### src/rtl/alu_cmd_sequencer_if.sv
// rtl/alu_cmd_sequencer_if.sv - command/ALU/result bundle between sequencer and its environment
interface alu_cmd_sequencer_if #(
  parameter int WIDTH = 16
);
  logic [7:0]       rx_data;
  logic             rx_valid;
  logic             rx_ready;
  logic [WIDTH-1:0] A;
  logic [WIDTH-1:0] B;
  logic [3:0]       ALU_FUN;
  logic             Enable;
  logic [WIDTH-1:0] ALU_OUT;
  logic             OUT_VALID;
  logic [7:0]       tx_data;
  logic             tx_valid;
  logic             tx_ready;
  logic             busy;
  logic             timeout_err;

  // Sequencer side
  modport master (
    input  rx_data, rx_valid, ALU_OUT, OUT_VALID, tx_ready,
    output rx_ready, A, B, ALU_FUN, Enable, tx_data, tx_valid, busy, timeout_err
  );

  // Environment side: command source, ALU and result sink
  modport slave (
    output rx_data, rx_valid, ALU_OUT, OUT_VALID, tx_ready,
    input  rx_ready, A, B, ALU_FUN, Enable, tx_data, tx_valid, busy, timeout_err
  );
endinterface

### src/rtl/alu_cmd_sequencer.sv
// rtl/alu_cmd_sequencer.sv - byte-serial command framer, ALU issue/capture and LSB-first result return
module alu_cmd_sequencer #(
  parameter int WIDTH   = 16,
  parameter int TIMEOUT = 15
) (
  input logic                 clk,
  input logic                 RST,
  alu_cmd_sequencer_if.master bus
);
  localparam int NB = WIDTH / 8;
  localparam int CW = (NB > 1) ? $clog2(NB) : 1;
  localparam int TW = (TIMEOUT > 1) ? $clog2(TIMEOUT) : 1;
  localparam logic [CW-1:0] CNT_LAST   = CW'(NB - 1);
  localparam logic [TW-1:0] TIMER_LAST = TW'(TIMEOUT - 1);

  typedef enum logic [2:0] {IDLE, GET_A, GET_B, ISSUE, WAIT, SEND} state_t;

  state_t           state;
  logic [CW-1:0]    cnt;
  logic [TW-1:0]    timer;
  logic [WIDTH-1:0] result;
  logic [WIDTH-1:0] result_shift;
  logic             rx_fire;
  logic             tx_fire;

  assign rx_fire      = bus.rx_valid && bus.rx_ready;
  assign tx_fire      = bus.tx_valid && bus.tx_ready;
  // The result register shifts down one byte per accepted tx byte, so byte 0 is always next
  assign result_shift = result >> 8;

  // Frame FSM; every output is a register so nothing glitches toward the ALU or the stream sinks
  always_ff @(posedge clk or posedge RST) begin
    if (RST) begin
      state           <= IDLE;
      cnt             <= '0;
      timer           <= '0;
      result          <= '0;
      bus.rx_ready    <= 1'b0;
      bus.A           <= '0;
      bus.B           <= '0;
      bus.ALU_FUN     <= '0;
      bus.Enable      <= 1'b0;
      bus.tx_data     <= '0;
      bus.tx_valid    <= 1'b0;
      bus.busy        <= 1'b0;
      bus.timeout_err <= 1'b0;
    end else begin
      bus.Enable      <= 1'b0;
      bus.timeout_err <= 1'b0;
      case (state)
        IDLE: begin
          bus.rx_ready <= 1'b1;
          if (rx_fire) begin
            bus.ALU_FUN <= bus.rx_data[3:0];
            cnt         <= '0;
            bus.busy    <= 1'b1;
            state       <= GET_A;
          end
        end
        GET_A: begin
          if (rx_fire) begin
            for (int i = 0; i < NB; i++) begin
              if (cnt == CW'(i)) bus.A[8*i +: 8] <= bus.rx_data;
            end
            if (cnt == CNT_LAST) begin
              cnt   <= '0;
              state <= GET_B;
            end else begin
              cnt <= cnt + 1'b1;
            end
          end
        end
        GET_B: begin
          if (rx_fire) begin
            for (int i = 0; i < NB; i++) begin
              if (cnt == CW'(i)) bus.B[8*i +: 8] <= bus.rx_data;
            end
            if (cnt == CNT_LAST) begin
              // Close the input before ISSUE so no byte of a following frame can slip in
              bus.rx_ready <= 1'b0;
              bus.Enable   <= 1'b1;
              state        <= ISSUE;
            end else begin
              cnt <= cnt + 1'b1;
            end
          end
        end
        ISSUE: begin
          timer <= '0;
          state <= WAIT;
        end
        WAIT: begin
          if (bus.OUT_VALID) begin
            result       <= bus.ALU_OUT;
            bus.tx_data  <= bus.ALU_OUT[7:0];
            bus.tx_valid <= 1'b1;
            cnt          <= '0;
            state        <= SEND;
          end else if (timer == TIMER_LAST) begin
            bus.timeout_err <= 1'b1;
            bus.busy        <= 1'b0;
            bus.rx_ready    <= 1'b1;
            state           <= IDLE;
          end else begin
            timer <= timer + 1'b1;
          end
        end
        SEND: begin
          if (tx_fire) begin
            if (cnt == CNT_LAST) begin
              bus.tx_valid <= 1'b0;
              bus.busy     <= 1'b0;
              bus.rx_ready <= 1'b1;
              state        <= IDLE;
            end else begin
              cnt         <= cnt + 1'b1;
              result      <= result_shift;
              bus.tx_data <= result_shift[7:0];
            end
          end
        end
        default: begin
          bus.busy     <= 1'b0;
          bus.tx_valid <= 1'b0;
          bus.rx_ready <= 1'b0;
          state        <= IDLE;
        end
      endcase
    end
  end
endmodule

### src/flat_wrapper.sv
// flat-port wrapper written by rule: the top's interface ports become plain ports
module alu_cmd_sequencer_flat 
#(
  parameter int WIDTH   = 16,
  parameter int TIMEOUT = 15
)
  (clk, RST, bus_rx_data, bus_rx_valid, bus_ALU_OUT, bus_OUT_VALID, bus_tx_ready, bus_rx_ready, bus_A, bus_B, bus_ALU_FUN, bus_Enable, bus_tx_data, bus_tx_valid, bus_busy, bus_timeout_err);
  alu_cmd_sequencer_if #(.WIDTH(WIDTH)) bus_i ();
  input logic clk;
  input logic RST;
  input wire logic [$bits(bus_i.rx_data)-1:0] bus_rx_data;
  input wire logic [$bits(bus_i.rx_valid)-1:0] bus_rx_valid;
  input wire logic [$bits(bus_i.ALU_OUT)-1:0] bus_ALU_OUT;
  input wire logic [$bits(bus_i.OUT_VALID)-1:0] bus_OUT_VALID;
  input wire logic [$bits(bus_i.tx_ready)-1:0] bus_tx_ready;
  output wire logic [$bits(bus_i.rx_ready)-1:0] bus_rx_ready;
  output wire logic [$bits(bus_i.A)-1:0] bus_A;
  output wire logic [$bits(bus_i.B)-1:0] bus_B;
  output wire logic [$bits(bus_i.ALU_FUN)-1:0] bus_ALU_FUN;
  output wire logic [$bits(bus_i.Enable)-1:0] bus_Enable;
  output wire logic [$bits(bus_i.tx_data)-1:0] bus_tx_data;
  output wire logic [$bits(bus_i.tx_valid)-1:0] bus_tx_valid;
  output wire logic [$bits(bus_i.busy)-1:0] bus_busy;
  output wire logic [$bits(bus_i.timeout_err)-1:0] bus_timeout_err;
  assign bus_i.rx_data = bus_rx_data;
  assign bus_i.rx_valid = bus_rx_valid;
  assign bus_i.ALU_OUT = bus_ALU_OUT;
  assign bus_i.OUT_VALID = bus_OUT_VALID;
  assign bus_i.tx_ready = bus_tx_ready;
  assign bus_rx_ready = bus_i.rx_ready;
  assign bus_A = bus_i.A;
  assign bus_B = bus_i.B;
  assign bus_ALU_FUN = bus_i.ALU_FUN;
  assign bus_Enable = bus_i.Enable;
  assign bus_tx_data = bus_i.tx_data;
  assign bus_tx_valid = bus_i.tx_valid;
  assign bus_busy = bus_i.busy;
  assign bus_timeout_err = bus_i.timeout_err;
  alu_cmd_sequencer #(.WIDTH(WIDTH), .TIMEOUT(TIMEOUT)) u_core (.clk(clk), .RST(RST), .bus(bus_i));
endmodule
### config.mk
export PLATFORM = asap7
export DESIGN_NAME = alu_cmd_sequencer_flat
export DESIGN_NICKNAME = d
export VERILOG_FILES = /design/src/rtl/alu_cmd_sequencer_if.sv /design/src/rtl/alu_cmd_sequencer.sv /design/src/flat_wrapper.sv
export SDC_FILE = /design/constraint.sdc
export NUM_CORES = 1
export LEC_CHECK = 0
export BUFFER_PORTS_ARGS = -buffer_cell BUFx2_ASAP7_75t_R
export CORE_MARGIN = 2
export CORE_UTILIZATION = 29
export CORNER = TC
export CTS_CLUSTER_DIAMETER = 15
export DETAILED_ROUTE_END_ITERATION = 10
export PLACE_DENSITY_LB_ADDON = 0.2
export REMOVE_ABC_BUFFERS = 1
export SYNTH_ARGS = -nofsm -noshare
export SYNTH_HDL_FRONTEND = slang
export SYNTH_SLANG_ARGS = --single-unit
### constraint.sdc
# times in ps, capacitances in fF
create_clock -name clk -period 300 [get_ports clk]
set_input_delay 60 -clock clk [delete_from_list [all_inputs] [get_ports clk]]
set_output_delay 60 -clock clk [all_outputs]
set_load 5 [all_outputs]
==> results of run 1 <==
power breakdown:
part / switching (mW) / internal, mW / leakage (nW)
Combinational: 0.423 / 0.330 / 27.8
Clock: 0.103 / 0.0898 / 2.20
Sequential: 0.0814 / 0.412 / 11.5
Total: 0.607 / 0.832 / 41.5
worst max-delay path, cell delays in order, from the launching register on:
cell and delay, ps:
DFFASRHQNx1 97, INVx4 21, OR4x1 45, AO22x2 32, BUFx6f 29, NAND2x1 17, OA21x2 23
cell usage after synthesis, drive strengths merged (3+ instances only):
master,count,area [um^2]
BUF,26,3.02
OR2,13,1.14
OR3,9,0.787
INV,61,2.78
DFFASRHQN,65,24.6
OAI21,3,0.350
AOI21,17,1.98
NOR2,4,0.350
AND2,4,0.350
NAND2,41,3.70
AND3,6,0.539
OR4,4,0.408
AO21,25,2.19
OA21,58,5.92
how the worst min path moves through the flow:
| stage | from | to | slack [ps] | depth (start not counted) |
|---|---|---|---|---|
| CTS | bus_ALU_OUT[13] | u_core.result[13] | 12 | 3 |
| global placement | u_core.result[11] | u_core.result[11] | 60 | 1 |
| floorplan | u_core.result[10] | u_core.result[10] | 58 | 1 |
| finish | bus_ALU_OUT[14] | u_core.result[14] | 14 | 3 |
| global route | bus_ALU_OUT[14] | u_core.result[14] | 10 | 3 |
| detailed placement | u_core.result[10] | u_core.result[10] | 60 | 1 |
routing by layer:
layer  vias up  wire length [um]  part of all wire
M7           -                 0                 0
M2        1951               461              0.41
M3         175               500              0.44
M1        1320                 -                 -
M6           0                 0                 0
M4          68                81             0.072
M5           2                83             0.074
metrics by stage:
stage	area, um^2	hold WS, ps	utilization
final	60.6	13.8	0.368
after global routing	60.6	10.1	0.368
after CTS	60.6	12.0	0.368
after detailed placement	58.8	60.4	0.358
after global placement	58.8	59.7	0.358
after floorplan	49.2	58.3	-
cells by family after synthesis:
| kind of cell | count (synthesis) | synth area share |
|---|---|---|
| AOI/OAI and AO/OA | 108 | 0.224 |
| buffers and inverters | 87 | 0.117 |
| DFF | 65 | 0.499 |
| other | 1 | 0.000885 |
| and+or+nand+nor | 86 | 0.159 |
sequential cells by signal, indices dropped and copies added, names as in the netlist:
register and cells:
u_core.bus.B 16, u_core.bus.busy 1, u_core.bus.Enable 1, u_core.timer 4, u_core.bus.rx_ready 1, u_core.bus.tx_data 7, u_core.bus.tx_valid 1, u_core.result 9
u_core.cnt 1, u_core.bus.A 16, u_core.bus.timeout_err 1, u_core.state 3, u_core.bus.ALU_FUN 4
final cells by class:
| type | instances | area share |
|---|---|---|
| flip-flops and latches | 65 | 0.407 |
| multi-input cells | 194 | 0.313 |
| repair buffers | 90 | 0.113 |
| tie cells | 65 | 0.0469 |
| inverters | 61 | 0.0462 |
| well taps | 94 | 0.0452 |
| clock buffers | 11 | 0.0219 |
| clock inverters | 5 | 0.00722 |
==> results.md, run 1 <==
* WS Path Type: reg2reg
* Worst Setup EP: u_core.bus.tx_data[1]
* Mapped Area at 49.4 um^2
* Hold Fails Final Rpt at 0
* Worst Clk Skew at approximately 4.3 ps
* TNS Setup at 0 ps
* Crit path from: u_core.state[1]
* Vias in the first global route at roughly 3200
* Fillers at 863
* Hold Buf Count CTS at 0
* Most common cell after layout, fill and taps aside: BUFx2
* Post-place setup slack at approximately 24 ps
* Commonest non-fill, non-tap cells in the layout: BUFx2, DFFASRHQNx1, TIEHIx1, OA21x2, INVx1
* CP required at between 300 and 400 ps
* RSZ-0062 raised after global routing: false
* Ratio of total power to cell area at 23800 mW/mm^2
* Area of the core at about 160 um^2
* Root buffer cell: BUFx4
* Synthesized instance count at around 350
* Ys async rst share at 1.00
* # Max-Cap Violations at 0
* Layout Cells excl Fill at between 500 and 600
* Register area share after synthesis at 0.499
* Yosys reg bits at 65
* Share of cells above drive strength 1 at 0.391
* Clk buf depth at 2
* Final worst path period share at 0.955
* Die area at just under 300 um^2
* Setup bufs post-CTS at 0
* Area of the multi-input gates at ~19 um^2
* Nets at about 520
* CTS tree: built
* Worst Setup Start Kind: flop
* Final min period at 286 ps
* Predominant post-synthesis flop cell: DFFASRHQNx1
* Final Max Slew Viols at 0
* Synth-to-Final Area Change at 22.6%
* Reg2Reg Depth at 6
* Routed vias at roughly 3500
* Total grt overflow at 0
* Yosys synthesis warning count at 1
* Setup WS post-layout at 13.6 ps
* Routed Antenna Nets at 0
* Total number of H-tree levels at 3
* Tot Pwr at around 1.4 mW
* First-pass DRT Iterations at 2
* GRT busiest layer: M2
* Clock sink count at 65
* Grt M2 use at 0.108
* Netlist cell types at 32
* Reg2reg end: u_core.bus.tx_data[1]
* M3 GRT Util at 0.0859
* Worst-Skew Late Latency at around 63 ps
* Cts bufs inserted at 9
* Iteration-0 DRC Markers at just over 70
* CP Max Fanout at 22
* Initial Util at 0.301
* Worst Tran Pin Value at around 99 ps
* Synthesized area per cell at ~0.14 um^2
* Peak Freq at ~3.5 GHz
* Gr usage total at 0.0480
* Setup violators final at 0
* First-pass GRT wire length at 1720 um
* Largest net degree at the start of global routing at 46
* Cell Rows at 47
* Routability cong. at just under 0.6
* M4 global-route usage at 0.0183
* Diode count at 0
* Post-CTS sizing at 0
* CP endpoint kind: flop
* Final wirelength at 1130 um
* Flop2flop setup slack at about 14 ps
* Slew margin rel. at 0.690
* Vias/cell at roughly 6
* Routed len/inst at 1.93 um
* Worst vdd ir at ~3400 uV
* Cell Count Post-Placement at ~570
* Reg area at approximately 25 um^2
* # IOs at between 70 and 80
* DR DRC count at 0
* Clock transition at path regs at around 25 ps
* Die X at around 17 um
* Die Ht at 17.1 um
* CP arrival at ~330 ps
* Post-DP HPWL at between 800 and 900 um
* Hold Path Class: in2reg
* Outcome: complete, no violations
* P_leak at just over 40 nW
* Worst r2r src: u_core.state[1]
* IO Port Bufs at 77
Power figures use the tool's default switching activity.
==> run 2, diff against run 1 <==
--- a/config.mk
+++ b/config.mk
@@ -6,11 +6,14 @@
 export NUM_CORES = 1
 export LEC_CHECK = 0
 export BUFFER_PORTS_ARGS = -buffer_cell BUFx2_ASAP7_75t_R
+export CELL_PAD_IN_SITES_DETAIL_PLACEMENT = 1
+export CELL_PAD_IN_SITES_GLOBAL_PLACEMENT = 2
 export CORE_MARGIN = 2
 export CORE_UTILIZATION = 29
 export CORNER = TC
 export CTS_CLUSTER_DIAMETER = 15
 export DETAILED_ROUTE_END_ITERATION = 10
+export GPL_ROUTABILITY_DRIVEN = 0
 export PLACE_DENSITY_LB_ADDON = 0.2
 export REMOVE_ABC_BUFFERS = 1
 export SYNTH_ARGS = -nofsm -noshare
==> constraint.sdc (replaced) <==
# times in ps, capacitances in fF
create_clock -name clk -period 268 [get_ports clk]
set_input_delay 53.6 -clock clk [delete_from_list [all_inputs] [get_ports clk]]
set_output_delay 53.6 -clock clk [all_outputs]
set_load 5 [all_outputs]
==> results.md, run 2 (synthesis results as in run 1) <==
* Post-place setup slack at -6.73 ps
* Switching share of power at 0.415
* Worst Clk Skew at 3.94 ps
* Peak Freq at 3.85 GHz
* Root buffer cell: BUFx4
* Post-DP HPWL at just under 900 um
* Final wirelength at between 1000 and 1500 um
* Clock transition at path regs at roughly 24 ps
* Worst Tran Pin Value at 117 ps
* Gr usage total at 0.0495
* Die X at around 17 um
* Most common cell after layout, fill and taps aside: BUFx2
* Die Ht at around 17 um
* Fillers at about 1000
* WHS at roughly 7 ps
* Setup WS post-layout at 7.96 ps
* Tot Pwr at 1.66 mW
* Total grt overflow at 0
* Gate power share at 0.536
* Routed Antenna Nets at 0
* P_leak at ~45 nW
* Commonest non-fill, non-tap cells in the layout: BUFx2, DFFASRHQNx1, TIEHIx1, OA21x2, INVx1
* First-pass DRT Iterations at 3
* Worst-Skew Late Latency at around 64 ps
* Worst r2r src: u_core.state[1]
* Total number of H-tree levels at 3
* Sequential power share at 0.327
* Nets at between 500 and 600
* Worst vdd ir at roughly 4300 uV
* IO Port Bufs at 77
* Vias in the first global route at approximately 3400
* Synth-to-Final Area Change at 25.5%
* Slew margin rel. at 0.633
* Vias/cell at roughly 5.9
* Largest net degree at the start of global routing at 38
* HP Start: bus_ALU_OUT[8]
* Area of the core at between 150 and 200 um^2
* Crit path from: u_core.state[1]
* Reg2Reg Depth at 7
* # IOs at about 80
* CP Max Fanout at 16
* Hold Buf Count CTS at 0
* Final min period at about 260 ps
* Clk buf depth at 2
* First-pass GRT wire length at approximately 1800 um
* Largest registers: u_core.bus.A: 16 flops, u_core.bus.B: 16 flops, u_core.result: 9 flops
* Initial Util at 0.301
* Switching power at between 0.6 and 0.7 mW
* RSZ-0062 raised after global routing: false
* Share of cells above drive strength 1 at 0.405
* Die area at 291 um^2
* CP endpoint kind: flop
* TNS Setup at 0 ps
* Iteration-0 DRC Markers at 76
* Final worst path period share at 0.970
* WS Path Type: reg2reg
* Routed vias at ~3500
* Cts bufs inserted at 9
* # Max-Cap Violations at 0
* Cell Int Power at 0.971 mW
* Clock network fraction of total power at 0.138
* Setup violators final at 0
* CP arrival at ~300 ps
* Diode count at 0
* Outcome: complete, no violations
* Hold Path Class: in2reg
* DR DRC count at 0
* Cell Rows at 47
* Final Max Slew Viols at 0
* Ratio of total power to cell area at 26700 mW/mm^2
* Hold Fails Final Rpt at 0
* Worst Setup Start Kind: flop
* Routed len/inst at roughly 2.0 um
* CTS tree: built
* CP required at 314 ps
* Hold Path Depth at 3
* Clock sink count at 65
==> run 2: cell count changes in the layout (fill, tap and decap cells not counted), sizes merged <==
cell,delta
INV,-1
BUF,+11
==> run 2: final cells by class <==
class	instances	area, um^2	share of cell area
sequential	65	24.6	0.397
multi-input combinational	194	19.0	0.305
timing repair buffer	100	8.18	0.132
tie	65	2.84	0.0458
inverter	61	2.80	0.0451
tap	94	2.74	0.0442
clock buffer	12	1.50	0.0242
clock inverter	4	0.394	0.00634
==> run 2: final timing paths <==
| path | endpoint | slack (ps) |
|---|---|---|
| worst max register to register | u_core.bus.tx_data[1] | 8 |
| max in group asynchronous | u_core.timer[3] | 208 |
| worst min register to register | u_core.result[15] | 59 |
| worst max-delay path | u_core.bus.tx_data[1] | 8 |
| worst min-delay path | u_core.result[8] | 7 |
| min in group asynchronous | u_core.bus.A[2] | 17 |
==> run 2: critical path, stage by stage, from the launching register on <==
cell         delay, ps
DFFASRHQNx1         61
BUFx6f              24
INVx4               10
OR4x1               43
AO22x2              38
BUFx12f             26
NAND2x1             13
OA21x2              23
==> run 2: metal layers <==
metal  up-vias  track usage  wire length (um)
M1        1340            -                 -
M2        1974        0.107               482
M3         164       0.0928               531
M4          61       0.0212                86
M5           0       0.0216                66
M6           0            0                 0
M7           -            0                 0
==> run 2: timing repair <==
action / 4_1_cts / 5_1_grt
setup endpoints to repair: 8 / 7
gates resized for setup: 1 / 2
pin swaps: 0 / 2
setup buffers: 2 / 3
==> run 2: power by group through the flow <==
stage               Combinational, mW  Clock (mW)  Sequential (mW)
floorplan                       0.636           0            0.562
global placement                0.877           0            0.550
detailed placement              0.880           0            0.552
CTS                             0.888       0.234            0.543
global route                    0.934       0.244            0.550
finish                          0.888       0.228            0.541
==> run 2: stage by stage <==
| stage | cells | instance area, um^2 | util |
|---|---|---|---|
| after floorplan | 385 | 49.2 | - |
| after global placement | 574 | 59.6 | 0.362 |
| after CTS | 592 | 61.6 | 0.375 |
| after detailed placement | 574 | 59.6 | 0.362 |
| after global routing | 595 | 62.1 | 0.377 |
| final | 595 | 62.1 | 0.377 |
